==> src/rtl/pep_mainsubs_side_join.sv <==
// pep_mainsubs_side_join
//   Main-side endpoint of the pe_pbs main <-> subs side channel.
//   Collects per-subs event pulses (ack/done), counts the outstanding ones
//   per subs and per event type, and emits one joined pulse to main once
//   every subs partition has reported that event. Also replicates the
//   main-side proc word to every subs through a register pipeline.
//
// Ports
//   clk        : clock
//   a_rst      : asynchronous active-high reset
//   subs_evt   : single-cycle event pulses, subs s / event e at bit s*EVT_NB+e
//   main_evt   : registered joined event pulses to main
//   main_bcast : proc word from main (level)
//   subs_bcast : replicated proc word, slice s for subs s
//   cnt_clr    : synchronous clear of counters and error flags
//   pending    : bit e set while any subs still holds an unjoined event e
//   error      : sticky per-event counter overflow flag
module pep_mainsubs_side_join #(
  parameter int unsigned SUBS_NB         = 2,
  parameter int unsigned EVT_NB          = 3,
  parameter int unsigned CNT_W           = 4,
  parameter int unsigned IN_PIPE         = 1,
  parameter int unsigned OUT_PIPE        = 1,
  parameter int unsigned MAINSUBS_PROC_W = 25,
  parameter int unsigned BCAST_W         = MAINSUBS_PROC_W
) (
  input  logic                       clk,
  input  logic                       a_rst,
  input  logic [SUBS_NB*EVT_NB-1:0]  subs_evt,
  output logic [EVT_NB-1:0]          main_evt,
  input  logic [BCAST_W-1:0]         main_bcast,
  output logic [SUBS_NB*BCAST_W-1:0] subs_bcast,
  input  logic                       cnt_clr,
  output logic [EVT_NB-1:0]          pending,
  output logic [EVT_NB-1:0]          error
);

  localparam int unsigned    EW      = SUBS_NB * EVT_NB;
  localparam logic [CNT_W-1:0] CNT_MAX = '1;
  localparam logic [CNT_W-1:0] CNT_ONE = CNT_W'(1);

  // ---------------------------------------------------------------------------
  // Input stage
  // ---------------------------------------------------------------------------
  logic [EW-1:0] evt_stg;

  generate
    if (IN_PIPE == 0) begin : g_in_comb
      assign evt_stg = subs_evt;
    end else begin : g_in_pipe
      logic [EW-1:0] in_pipe [IN_PIPE];

      always_ff @(posedge clk or posedge a_rst) begin
        if (a_rst) begin
          for (int unsigned i = 0; i < IN_PIPE; i++) in_pipe[i] <= '0;
        end else begin
          in_pipe[0] <= subs_evt;
          for (int unsigned i = 1; i < IN_PIPE; i++) in_pipe[i] <= in_pipe[i-1];
        end
      end

      assign evt_stg = in_pipe[IN_PIPE-1];
    end
  endgenerate

  // ---------------------------------------------------------------------------
  // Join counters
  // ---------------------------------------------------------------------------
  logic [CNT_W-1:0]  cnt_q [EW];
  logic [CNT_W-1:0]  cnt_d [EW];
  logic [EVT_NB-1:0] fire;
  logic [EVT_NB-1:0] ovf;

  always_comb begin
    fire = '0;
    ovf  = '0;

    // An event fires when every subs has either a stored count or a pulse
    // arriving right now; a clear suppresses the join for that cycle.
    for (int unsigned e = 0; e < EVT_NB; e++) begin
      fire[e] = !cnt_clr;
      for (int unsigned s = 0; s < SUBS_NB; s++) begin
        if ((cnt_q[s*EVT_NB+e] == '0) && !evt_stg[s*EVT_NB+e]) fire[e] = 1'b0;
      end
    end

    for (int unsigned s = 0; s < SUBS_NB; s++) begin
      for (int unsigned e = 0; e < EVT_NB; e++) begin
        cnt_d[s*EVT_NB+e] = cnt_q[s*EVT_NB+e];
        if (cnt_clr) begin
          cnt_d[s*EVT_NB+e] = '0;
        end else if (fire[e]) begin
          // A pulse arriving while firing is consumed in place.
          if (!evt_stg[s*EVT_NB+e]) cnt_d[s*EVT_NB+e] = cnt_q[s*EVT_NB+e] - CNT_ONE;
        end else if (evt_stg[s*EVT_NB+e]) begin
          if (cnt_q[s*EVT_NB+e] == CNT_MAX) ovf[e] = 1'b1;
          else cnt_d[s*EVT_NB+e] = cnt_q[s*EVT_NB+e] + CNT_ONE;
        end
      end
    end
  end

  always_ff @(posedge clk or posedge a_rst) begin
    if (a_rst) begin
      for (int unsigned i = 0; i < EW; i++) cnt_q[i] <= '0;
      main_evt <= '0;
      error    <= '0;
    end else begin
      for (int unsigned i = 0; i < EW; i++) cnt_q[i] <= cnt_d[i];
      main_evt <= fire;
      error    <= cnt_clr ? '0 : (error | ovf);
    end
  end

  always_comb begin
    pending = '0;
    for (int unsigned s = 0; s < SUBS_NB; s++) begin
      for (int unsigned e = 0; e < EVT_NB; e++) begin
        if (cnt_q[s*EVT_NB+e] != '0) pending[e] = 1'b1;
      end
    end
  end

  // ---------------------------------------------------------------------------
  // Broadcast path
  // ---------------------------------------------------------------------------
  logic [BCAST_W-1:0] bcast;

  generate
    if (OUT_PIPE == 0) begin : g_bc_comb
      assign bcast = main_bcast;
    end else begin : g_bc_pipe
      logic [BCAST_W-1:0] bc_pipe [OUT_PIPE];

      always_ff @(posedge clk or posedge a_rst) begin
        if (a_rst) begin
          for (int unsigned i = 0; i < OUT_PIPE; i++) bc_pipe[i] <= '0;
        end else begin
          bc_pipe[0] <= main_bcast;
          for (int unsigned i = 1; i < OUT_PIPE; i++) bc_pipe[i] <= bc_pipe[i-1];
        end
      end

      assign bcast = bc_pipe[OUT_PIPE-1];
    end
  endgenerate

  assign subs_bcast = {SUBS_NB{bcast}};

endmodule

==> config.mk <==
export PLATFORM = asap7
export DESIGN_NAME = pep_mainsubs_side_join
export DESIGN_NICKNAME = d
export VERILOG_FILES = /design/src/rtl/pep_mainsubs_side_join.sv
export SDC_FILE = /design/constraint.sdc
export NUM_CORES = 1
export LEC_CHECK = 0
export ABC_AREA = 1
export BUFFER_PORTS_ARGS = -buffer_cell BUFx3_ASAP7_75t_R
export CAP_MARGIN = 10
export CORE_MARGIN = 0.75
export CORE_UTILIZATION = 55
export CORNER = WC
export CTS_CLUSTER_DIAMETER = 20
export DETAILED_ROUTE_END_ITERATION = 12
export PLACE_DENSITY = 0.8
export SYNTH_ARGS = -nofsm -noshare
export SYNTH_HDL_FRONTEND = slang
export SYNTH_SLANG_ARGS = --single-unit
==> constraint.sdc <==
# times in ps, capacitances in fF
create_clock -name clk -period 1070 [get_ports clk]
set_input_delay 53.5 -clock clk [delete_from_list [all_inputs] [get_ports clk]]
set_output_delay 53.5 -clock clk [all_outputs]
set_load 10 [all_outputs]
# Word-level counts from Yosys, hierarchy flattened
# Cells that the tools add are included.
op_classes:
  n_mux: 67
  eq_ne: 18
  reduce_logical: 37
  addsub: 12
  bitwise_logic: 1
op_table:
  columns: ["op", "count"]
  rows:
  - ["$mux 4", 30]
  - ["$mux 1", 36]
  - ["$ne 3x3->1 const B", 12]
  - ["$add 4x1->4 const B", 6]
  - ["$eq 4x4->1 const B", 6]
  - ["$logic_not 4->1", 6]
  - ["$reduce_bool 4->1", 6]
  - ["$sub 4x1->4 const B", 6]
  - ["$reduce_and 3->1", 6]
  - ["$reduce_bool 3->1", 6]
  - ["$logic_not 1->1", 7]
  - ["$logic_and 1x1->1", 6]
  - ["$mux 3", 1]
  - ["$or 3x3->3", 1]
totals:
  inputBits: 34
  ff_bits: 61
  out_inout_bits: 59
  wordCells: 145

# Depth between registers and ports, before layout
# Gate-level depths: netlist (run 1).
logic_depth:
  depth_word: 12
  mapped_depth: 10
  depth_no_buf: 10

# Worst setup path before layout (run 1)
# OpenSTA, ideal clock, no wires.
synth_path:
  kind: "register -> register"
  from: "reg cnt_q[23] (netlist bit)"
  to: "reg cnt_q[22] (netlist bit)"
  stages_incl_launch_ff: 10
  setup_ps: 34.6
  setup_slack_ps: 573.8
  n_path_buf: 0
  period_less_slack_ps: 496.2
  t_arrival_ps: 461.6
  required_ps: 1035.4
  cell_sequence: "DFFASRHQNx1 > NAND2x1 > NOR2x1 > AOI21x1 > NAND2x1 > INVx1 > FAx1 > XNOR2x2 > XOR2x2 > AO22x2"
synth_between:
  elab_chain_len: 6
  elab_cells_between_ends: 11
  classes_between: "3 x eq/ne; 4 x mux; 4 x reduce/logical"
synth_rtl:
  columns: ["element", "line_no", "text"]
  rows:
  - ["from (decl)", "69", "logic [CNT_W-1:0] cnt_q [EW];"]
  - ["$logic_not 4->1 *", "83", "if ((cnt_q[s*EVT_NB+e] == '0) && !evt_stg[s*EVT_NB+e]) fire[e] = 1'b0;"]
  - ["$logic_and 1x1->1 *", "83", null]
  - ["$mux 1 * (2 in series)", "83", null]
  - ["via fire[0]", "71", "logic [EVT_NB-1:0] fire;"]
  - ["$ne 3x3->1 (no source line) (tied with other cells)", null, null]
  - ["$reduce_and 3->1 (no source line) / $mux 4 (equally long branches)", null, null]
# The timed path passes the listed nets; every way through them passes the cells marked *.
# A chain may end at the register's enable or synchronous reset.

# Final worst setup path (run 1)
layout_path:
  from: "reg cnt_q[16] (netlist bit)"
  to: "reg cnt_q[18] (netlist bit)"
# Same word-level chain as after synthesis.

==> reports/results.ini, run 1 <==
[placed_design]
gp_congestion=0.583
port_buffers=92
detailed_place_hpwl_um=635
placed_area_sq_um=59.0

[critical_path]
worstPathArrival_ps=610
max_stage_delay_ps=133
critPathTopFamily=flip-flops
worst-path-buf-inv=2
cp_slowest_cell=DFFASRHQNx1
crit_fanout=8
path_class=register to register
crit_chain=AND2x4 > NAND2x1 > AOI21x1 > INVx3 > NAND2x2 > INVx1 > FAx1 > XOR2x2 > XOR2x2 > OAI22x1
cp-end-kind=register
start_kind=register
path_common_cell=XOR2x2
cp.required_ps=1134

[clock_network]
ctsHoldBuffers=84
cts.path.max_buffers=2
cts_setup_buffers=0
cts.sinks=61
h-tree-depth=3
root_buffer=BUFx2
cts.clk_slew.worst_paths_ps=58
clk_latency_ps=97
cts_tree=done
cts_resized=0
cts_buffers=9

[floorplan]
die_w_um=10.9
initial_utilization=0.564
core_region_area_sq_um=85.8
io_pins=93
rows=34
dieArea_sq_um=118
fp.dieH_um=10.9

[timing]
post-route-min-period_ps=546
clock_skew_ps=9.88
final_hold_viol_count=0
fmax_mhz=1830
drv_slew=0
rsz0062_at_grt=false
final.period_utilization=0.510
setup_tns_ps=0
worst_slew_pin_slew_ps=224
relSlewSlack=0.299
finalSetupViolations=0

[layout]
drive_gt1_frac=0.458
multiInputGateArea_sq_um=19.7
fillers=368
nNetsFinal=611
fin_util=0.785
seq_area_sq_um=23.1
final_area_sq_um=67.3
diodes=0
syn2layout_area_growth_pct=39.1

[yosys]
ys_seq_area_frac=0.478
async_reset_ff_frac=1.00
ys_warn_count=1
synth_cell_types=34
ys_ff_latch=61
syn_area_sq_um=48.4
synth-main-ff-cell=DFFASRHQNx1
synth_cells=342
avgSynthCellArea_sq_um=0.141

[pwr]
pwr-share-comb=0.561
p_leak_nw=652
power.switching_w=0.000106
switching_share=0.452
ir_drop_uv=1210
power.clock.fraction=0.145
p_per_area_mw_per_mm2=3490
power_frac_seq=0.294
internal_power_w=0.000128

[drt]
drtAntennaViolNets=0
drt-initial-drc-count=73
routed_wl_um=1100
vias_per_cell=5.68
drt_first_pass_iters=4
route.detailed.drc=0
vias=3676
post_drt_wl_per_cell_um=1.70

[global_route]
grt.overflow.total=0
grtUsageTotal=0.105
grt_max_degree=35
grt_pass1_wl_um=1630
grt_pass1_vias=3547

[status]
status=finished clean

[run]
drv.max_cap_violation_count=0

[min_path]
holdCritPathClass=input port to register

[power by group through the flow]
stage / sequential [W] / combinational [W] / clock (W)
6_report: 0.0000691 / 0.000132 / 0.0000340
3_3_place_gp: 0.0000699 / 0.000124 / 0
3_5_place_dp: 0.0000701 / 0.000125 / 0
2_1_floorplan: 0.0000685 / 0.000111 / 0
4_1_cts: 0.0000688 / 0.000130 / 0.0000338
5_1_grt: 0.0000699 / 0.000137 / 0.0000363
[layer usage]
layer | up-vias | wire length (um) | GRT usage
M1 | 1425 | - | -
M2 | 1982 | 373 | 0.227
M3 | 233 | 588 | 0.224
M4 | 36 | 112 | 0.0338
M5 | 0 | 23 | 0.0268
M6 | 0 | 0 | 0
M7 | - | 0 | 0
[layout by cell type, fill, tap and decap left out, types with 4 or more instances in the layout]
master       instances
OA21x2               4
NOR2x2               4
AOI21x1              8
XOR2x2              12
INVx3                5
BUFx2              105
NAND2x1             26
OAI22x1              4
OAI21x1             18
AND3x1               4
NOR2x1              18
TIEHIx1             61
AO21x1              17
AND2x2              22
DFFASRHQNx1         61
AO21x2               4
INVx1               72
BUFx3               92
AO22x2               4
OR3x1                5
[path summary, 6_finish.rpt]
kind                                start  slack (ps)   endpoint  cells past startpoint
max                             cnt_q[16]         524  cnt_q[18]                     10
min                        main_bcast[23]          23  bcast[23]                      4
max reg2reg                     cnt_q[16]         524  cnt_q[18]                     10
min reg2reg                     cnt_q[17]          99  cnt_q[17]                      1
max in group asynchronous           a_rst         848   cnt_q[6]                      5
min in group asynchronous           a_rst          26   bcast[6]                      4
[registers in the layout, summed over array words and instances (netlist names)]
name	flops
bcast	25
cnt_q	24
error	3
evt_stg	6
main_evt	3
[worst reg2reg max path: cells and delay by family, from the launching register on]
family | cells | stage delay [ps]
flops | 1 | 133
fa+ha+maj | 1 | 39
simple gates | 3 | 116
xor+xnor | 2 | 102
buf+inv | 2 | 72
compound gates | 2 | 53
[layout make-up]
type | instances | area share
clock buffers | 10 | 0.0128
clock inverters | 6 | 0.00823
well taps | 68 | 0.0295
tie cells | 61 | 0.0396
flip-flops and latches | 61 | 0.344
repair buffers | 188 | 0.224
multi-input cells | 178 | 0.293
inverters | 75 | 0.0500
[cells in the mapped netlist (3+ instances only)]
cell	number	area, sq um
BUFx2	25	1.82
OAI22x1	4	0.583
OA21x2	4	0.408
AND4x1	3	0.306
OAI21x1	18	2.10
INVx1	73	3.19
AND2x2	22	1.92
AO22x2	4	0.583
FAx1	3	0.612
AO21x2	4	0.408
OR3x1	5	0.437
NOR2x1	18	1.57
AO21x1	17	1.49
AO32x1	3	0.350
NAND2x2	3	0.437
NOR2x2	4	0.583
DFFASRHQNx1	61	23.1
XOR2x1	3	0.525
AND3x1	4	0.350
XOR2x2	12	1.92
AOI21x1	8	0.933
NAND2x1	26	2.27
[logic make-up after synthesis]
logic type	after synthesis	synth area share
buffers and inverters	102	0.114
AND/OR/NAND/NOR	92	0.184
AO/OA/AOI/OAI	64	0.148
flip-flops	61	0.478
XOR/XNOR	17	0.0572
adder cells (fa/ha/maj)	5	0.0181
other	1	0.000904
[stage by stage]
| step | std cells | setup WS, ps | total power, W | hold slack [ps] |
|---|---|---|---|---|
| floorplan | 402 | 574 | 0.000179 | 34.6 |
| global placement | 536 | 490 | 0.000194 | 58.1 |
| detailed placement | 536 | 480 | 0.000195 | 58.2 |
| CTS | 636 | 523 | 0.000232 | 0.464 |
| global route | 647 | 508 | 0.000244 | 10.5 |
| finish | 647 | 524 | 0.000235 | 23.3 |
Power figures use the tool's default switching activity.
==> run 2: changes to the inputs <==
--- a/config.mk
+++ b/config.mk
@@ -5,15 +5,15 @@
 export SDC_FILE = /design/constraint.sdc
 export NUM_CORES = 1
 export LEC_CHECK = 0
-export ABC_AREA = 1
+export ABC_AREA = 0
 export BUFFER_PORTS_ARGS = -buffer_cell BUFx3_ASAP7_75t_R
 export CAP_MARGIN = 10
 export CORE_MARGIN = 0.75
-export CORE_UTILIZATION = 55
+export CORE_UTILIZATION = 50
 export CORNER = WC
 export CTS_CLUSTER_DIAMETER = 20
 export DETAILED_ROUTE_END_ITERATION = 12
-export PLACE_DENSITY = 0.8
+export PLACE_DENSITY = 0.77
 export SYNTH_ARGS = -nofsm -noshare
 export SYNTH_HDL_FRONTEND = slang
 export SYNTH_SLANG_ARGS = --single-unit
==> constraint.sdc (replaced) <==
# times in ps, capacitances in fF
create_clock -name clk -period 465 [get_ports clk]
set_input_delay 23.25 -clock clk [delete_from_list [all_inputs] [get_ports clk]]
set_output_delay 23.25 -clock clk [all_outputs]
set_load 10 [all_outputs]
==> run 2 against run 1 <==
  * Utilization down 3.2 points
  * Combinational power up 140%
  * Clock power up 110%
  * Via count up 19%
  * Final cell count up 10%
  * Critical path type unchanged
  * Critical endpoint is now cnt_q[10]
  * Largest power group unchanged
==> reports/results.ini, run 2 <==
[layout]
fin_util=0.753  ; was 0.785
layout.cells.non_filler=713  ; was 647
drive_gt1_frac=0.509  ; was 0.458
fillers=383  ; was 368
largest_reg_flops=25  ; unchanged
layout_common_cells=BUFx2, BUFx3, INVx1  ; unchanged
diodes=0  ; unchanged
nNetsFinal=674  ; was 611
layout_commonest_cell=BUFx2  ; unchanged
syn2layout_area_growth_pct=46.3  ; was 39.1%

[pwr]
internal_power_w=0.000294  ; was 0.000128 W
power.switching_w=0.000238  ; was 0.000106 W
power.clock.fraction=0.135  ; was 0.145
power_frac_seq=0.262  ; was 0.294
p_leak_nw=721  ; was 652 nW
ir_drop_uv=3020  ; was 1210 uV
p_per_area_mw_per_mm2=7270  ; was 3490 mW/mm^2
switching_share=0.447  ; was 0.452
pwr-share-comb=0.604  ; was 0.561

[timing]
clock_skew_ps=9.45  ; was 9.88 ps
fmax_mhz=2210  ; was 1830 MHz
rsz0062_at_grt=false  ; unchanged
post-route-min-period_ps=453  ; was 546 ps
finalSetupViolations=0  ; unchanged
setup_tns_ps=0  ; unchanged
drv_slew=0  ; unchanged
worst_slew_pin_slew_ps=254  ; was 224 ps
worst_slack_ps=11.7  ; was 524 ps
final.period_utilization=0.975  ; was 0.510
final_hold_viol_count=0  ; unchanged
relSlewSlack=0.206  ; was 0.299

[critical_path]
max_stage_delay_ps=107  ; was 133 ps
start_kind=register  ; unchanged
crit_fanout=12  ; was 8
cp.depth=6  ; was 10
cp_slowest_cell=DFFASRHQNx1  ; unchanged
path_class=register to register  ; unchanged
worst-path-buf-inv=1  ; was 2
critPathTopFamily=simple AND/OR/NAND/NOR gates  ; was flip-flops
cp-end-kind=register  ; unchanged
cp.required_ps=527  ; was 1134 ps
reg2reg_depth=6  ; was 10
crit_chain=AND5x2 > BUFx3 > NOR2x1 > AOI211x1 > OR5x1 > OAI21x1  ; was AND2x4 > NAND2x1 > AOI21x1 > INVx3 > NAND2x2 > INVx1 > FAx1 > XOR2x2 > XOR2x2 > OAI22x1
worstPathArrival_ps=515  ; was 610 ps

[clock_network]
cts_tree=done  ; unchanged
clk_latency_ps=95  ; was 97 ps
root_buffer=BUFx2  ; unchanged
cts.sinks=61  ; unchanged
cts.clk_slew.worst_paths_ps=49  ; was 58 ps
cts.path.max_buffers=2  ; unchanged
h-tree-depth=3  ; unchanged
cts_buffers=9  ; unchanged

[yosys]
synth-main-ff-cell=DFFASRHQNx1  ; unchanged
async_reset_ff_frac=1.00  ; unchanged
synth_cells=353  ; was 342
ys_warn_count=1  ; unchanged
ys_ff_latch=61  ; unchanged
synth_cell_types=43  ; was 34
yosysTopAreaCell=DFFASRHQNx1  ; unchanged
avgSynthCellArea_sq_um=0.142  ; was 0.141 sq um
syn_area_sq_um=50.0  ; was 48.4 sq um
netlist_top_cells_area=DFFASRHQNx1, BUFx2, INVx1  ; was DFFASRHQNx1, INVx1, NAND2x1
ys_seq_area_frac=0.462  ; was 0.478
synth_top_area_share=0.462  ; was 0.478
synth_common_cells=INVx1, DFFASRHQNx1, BUFx2  ; was INVx1, DFFASRHQNx1, NAND2x1
yosysMostFrequentCell=INVx1  ; unchanged

[run]
drv.max_cap_violation_count=0  ; unchanged

[global_route]
grt.overflow.total=0  ; unchanged
grt_pass1_wl_um=1940  ; was 1630 um
grt_pass1_vias=4165  ; was 3547
grt_max_degree=58  ; was 35
grtUsageTotal=0.111  ; was 0.105

[floorplan]
dieArea_sq_um=132  ; was 118 sq um
core_region_area_sq_um=97.1  ; was 85.8 sq um
initial_utilization=0.515  ; was 0.564
die_w_um=11.5  ; was 10.9 um
rows=36  ; was 34
fp.dieH_um=11.5  ; was 10.9 um
io_pins=93  ; unchanged

[placed_design]
gp_congestion=0.549  ; was 0.583
dp_cells=570  ; was 536
detailed_place_hpwl_um=690  ; was 635 um
port_buffers=92  ; unchanged
dpl_worst_slack_ps=17.8  ; was 480 ps

[min_path]
holdCritPathClass=input port to asynchronous set/reset pin  ; was input port to register

[drt]
drt-initial-drc-count=74  ; was 73
vias=4366  ; was 3676
routed_wl_um=1190  ; was 1100 um
route.detailed.drc=0  ; unchanged
vias_per_cell=6.12  ; was 5.68
drtAntennaViolNets=0  ; unchanged
drt_first_pass_iters=2  ; was 4
post_drt_wl_per_cell_um=1.67  ; was 1.70 um

[status]
status=finished clean  ; unchanged

==> run 2: cell families after synthesis <==
logic type,after synthesis,share of synthesized area
compound gates,69,0.169
xor+xnor,4,0.0128
fa+ha+maj,3,0.0122
buf+inv,111,0.129
flops,61,0.462
other cells,1,0.000875
simple gates,104,0.213
==> run 2: worst paths after layout <==
kind / start / endpoint / slack, ps
max: evt_stg[0] / cnt_q[10] / 12
min: a_rst / bcast[18] / 9
max reg2reg: evt_stg[0] / cnt_q[10] / 12
min reg2reg: error[0] / error[0] / 109
max in group asynchronous: a_rst / bcast[20] / 317
min in group clk: cnt_clr / cnt_q[17] / 10
==> run 2: cell type report <==
type / instances / area [sq um] / share of cell area
sequential: 61 / 23.1 / 0.316
multi-input combinational: 180 / 20.7 / 0.283
timing repair buffer: 259 / 20.4 / 0.278
inverter: 65 / 2.93 / 0.0401
tie: 61 / 2.67 / 0.0365
tap: 72 / 2.10 / 0.0287
clock buffer: 12 / 1.01 / 0.0138
clock inverter: 3 / 0.248 / 0.00339
==> run 2: worst min-delay path, delay by kind of cell <==
family	cells	cell delay, ps
buffers and inverters	3	143
==> run 2: stage by stage <==
| stage | hold slack, ps | instance area, sq um | total power, W |
|---|---|---|---|
| floorplan | 4.39 | 53.1 | 0.000394 |
| global placement | 27.8 | 62.4 | 0.000437 |
| detailed placement | 28.0 | 62.4 | 0.000440 |
| CTS | -26.3 | 72.4 | 0.000524 |
| global route | 7.66 | 73.1 | 0.000551 |
| finish | 9.49 | 73.1 | 0.000532 |
==> run 2: routing by layer <==
layer	global-route usage	up-vias	wire, um
M1	-	1656	-
M3	0.238	306	623
M6	0	0	0
M7	0	-	0
M5	0.0229	0	29
M4	0.0326	40	141
M2	0.245	2364	399
==> run 2: timing repair <==
action | in CTS | in global routing
endpoints found under the hold margin | 92 | 4
hold buffers | 119 | 8
setup buffers | 0 | 1
endpoints found under the setup margin | 1 | 4
gates resized for setup | 1 | 3
pin swaps | 0 | 2
==> run 2: power groups by stage <==
stage	Clock, W	Combinational, W	Sequential, W
floorplan	0	0.000245	0.000150
global placement	0	0.000295	0.000141
detailed placement	0	0.000298	0.000142
CTS	0.0000718	0.000313	0.000139
global route	0.0000756	0.000334	0.000141
finish	0.0000716	0.000321	0.000139
==> run 3: changes to the inputs <==
==> constraint.sdc (replaced) <==
# times in ps, capacitances in fF
create_clock -name clk -period 400 [get_ports clk]
set_input_delay 20 -clock clk [delete_from_list [all_inputs] [get_ports clk]]
set_output_delay 20 -clock clk [all_outputs]
set_load 10 [all_outputs]
==> run 3 against run 2 <==
  * The flow now finishes with violations (setup timing)
  * Global-route usage is 1.3 points higher
  * Combinational power is 51% higher
  * Non-clock buffer count is 61 higher
  * Cell area is 9.1% higher
==> reports/results.ini, run 3 (synthesis results as in run 2) <==
[pwr]
power.switching_w=0.000318  ; was 0.000238 W
switching_share=0.426  ; was 0.447
p_leak_nw=850  ; was 721 nW
p_per_area_mw_per_mm2=9340  ; was 7270 mW/mm^2
pwr-share-comb=0.652  ; was 0.604
internal_power_w=0.000427  ; was 0.000294 W
power_frac_seq=0.222  ; was 0.262
power.clock.fraction=0.126  ; was 0.135
ir_drop_uv=4000  ; was 3020 uV

[critical_path]
cp.required_ps=469  ; was 527 ps
start_kind=register  ; unchanged
r2r-start=cnt_q[2]  ; was evt_stg[0]
cp_slowest_cell=DFFASRHQNx1  ; unchanged
rrSetupSlack_ps=-49  ; was 12 ps
cp-end-kind=register  ; unchanged
worstPathArrival_ps=519  ; was 515 ps
crit_chain=AND5x2 > NOR3x1 > FAx1 > BUFx3 > NAND2x1 > OA21x2 > OA211x2  ; was AND5x2 > BUFx3 > NOR2x1 > AOI211x1 > OR5x1 > OAI21x1
path_class=register to register  ; unchanged
r2r-end=cnt_q[13]  ; was cnt_q[10]
reg2reg_depth=7  ; was 6
crit_fanout=2  ; was 12
max_stage_delay_ps=102  ; was 107 ps

[min_path]
hp-start=main_bcast[7]
hold_end=bcast[7]
holdCritPathClass=input port to register  ; was input port to asynchronous set/reset pin
min_path_cells=5

[placed_design]
dp_cells=590  ; was 570
dpl_worst_slack_ps=-37.4  ; was 17.8 ps
gp_congestion=0.583  ; was 0.549
placed_area_sq_um=64.1  ; was 62.4 sq um
port_buffers=92  ; unchanged
detailed_place_hpwl_um=731  ; was 690 um

[timing]
final.period_utilization=1.12  ; was 0.975
clock_skew_ps=9.68  ; was 9.45 ps
final_hold_viol_count=0  ; unchanged
fmax_mhz=2220  ; was 2210 MHz
hold_slack_ps=20.7  ; was 9.49 ps
finalSetupViolations=24  ; was 0
post-route-min-period_ps=449  ; was 453 ps
drv_slew=0  ; unchanged
rsz0062_at_grt=true  ; was false
worst_slack_ps=-49.5  ; was 11.7 ps
worst_slew_pin_slew_ps=155  ; was 254 ps
relSlewSlack=0.516  ; was 0.206

[floorplan]
io_pins=93  ; unchanged
die_w_um=11.5  ; unchanged
fp.dieH_um=11.5  ; unchanged
dieArea_sq_um=132  ; unchanged
rows=36  ; unchanged
core_region_area_sq_um=97.1  ; unchanged
initial_utilization=0.515  ; unchanged

[clock_network]
root_buffer=BUFx2  ; unchanged
cts.sinks=61  ; unchanged
h-tree-depth=3  ; unchanged
cts_buffers=9  ; unchanged
cts.path.max_buffers=2  ; unchanged
cts.clk_slew.worst_paths_ps=53  ; was 49 ps
cts_tree=done  ; unchanged
clk_latency_ps=95  ; about the same

[layout]
layout_common_cells=BUFx2, BUFx3, DFFASRHQNx1, TIEHIx1, INVx1  ; was BUFx2, BUFx3, INVx1
diodes=0  ; unchanged
drive_gt1_frac=0.566  ; was 0.509
final_area_sq_um=79.8  ; was 73.1 sq um
layout_commonest_cell=BUFx2  ; unchanged
syn2layout_area_growth_pct=59.6  ; was 46.3%
layout.cells.non_filler=774  ; was 713
nNetsFinal=735  ; was 674
fillers=360  ; was 383
largest_reg_flops=25  ; unchanged

[drt]
route.detailed.drc=0  ; unchanged
vias_per_cell=6.44  ; was 6.12
post_drt_wl_per_cell_um=1.97  ; was 1.67 um
vias=4983  ; was 4366
drtAntennaViolNets=0  ; unchanged
drt_first_pass_iters=4  ; was 2
routed_wl_um=1530  ; was 1190 um
drt-initial-drc-count=129  ; was 74

[run]
drv.max_cap_violation_count=0  ; unchanged

[global_route]
grt_max_degree=35  ; was 58
grtUsageTotal=0.124  ; was 0.111
grt_pass1_vias=4450  ; was 4165
grt.overflow.total=0  ; unchanged
grt_pass1_wl_um=2160  ; was 1940 um

[status]
violations=setup timing
status=complete, but fails checks  ; was finished clean

run 3: power by group through the flow:
stage                     Sequential, W  Clock (W)  Combinational, W
after floorplan                0.000174          0          0.000286
after global placement         0.000165          0          0.000369
after detailed placement       0.000165          0          0.000374
after CTS                      0.000164  0.0000920          0.000440
after global routing           0.000167  0.0000991          0.000501
final                          0.000165  0.0000941          0.000486
run 3: area by class of cell:
type	count	area (sq um)	share of cell area
clock inverter	3	0.219	0.00274
timing repair buffer	320	26.2	0.328
inverter	65	2.96	0.0371
sequential	61	23.1	0.290
tap	72	2.10	0.0263
multi-input combinational	180	21.3	0.267
clock buffer	12	1.21	0.0152
tie	61	2.67	0.0334
run 3: how the worst max path moves through the flow:
stage / start / endpoint / cells after the start
after floorplan: cnt_q[13] / cnt_q[13] / 8
after global placement: cnt_q[2] / cnt_q[13] / 6
after detailed placement: cnt_q[2] / cnt_q[13] / 6
after CTS: cnt_q[5] / cnt_q[18] / 7
after global routing: cnt_q[2] / cnt_q[13] / 7
final: cnt_q[2] / cnt_q[13] / 7
run 3: routing by layer:
| metal | GRT usage | wire (um) | vias up |
|---|---|---|---|
| M1 | - | - | 1777 |
| M2 | 0.264 | 457 | 2648 |
| M3 | 0.278 | 825 | 500 |
| M4 | 0.0296 | 199 | 58 |
| M5 | 0.0291 | 42 | 0 |
| M6 | 0 | 0 | 0 |
| M7 | 0 | 0 | - |
run 3: through the flow:
step,util,setup TNS [ps],total power [W]
after floorplan,-,-429,0.000460
after global placement,0.660,-90.6,0.000533
after detailed placement,0.660,-148,0.000539
after CTS,0.800,-206,0.000695
after global routing,0.822,-699,0.000767
final,0.822,-521,0.000746
run 3: repair_timing:
item	4_1_cts	5_1_grt
setup buffers	24	16
pin swaps	14	23
endpoints found under the setup margin	18	24
hold buffers	127	3
hold endpoints to repair	69	4
gates resized for setup	29	27
cloned	0	1
run 3: worst max-delay path, delay by kind of cell, from the launching register on:
kind	cells	cell delay (ps)
AO/OA/AOI/OAI	2	73
buffers and inverters	1	41
adder cells (fa/ha/maj)	1	89
flip-flops	1	102
AND/OR/NAND/NOR	3	120
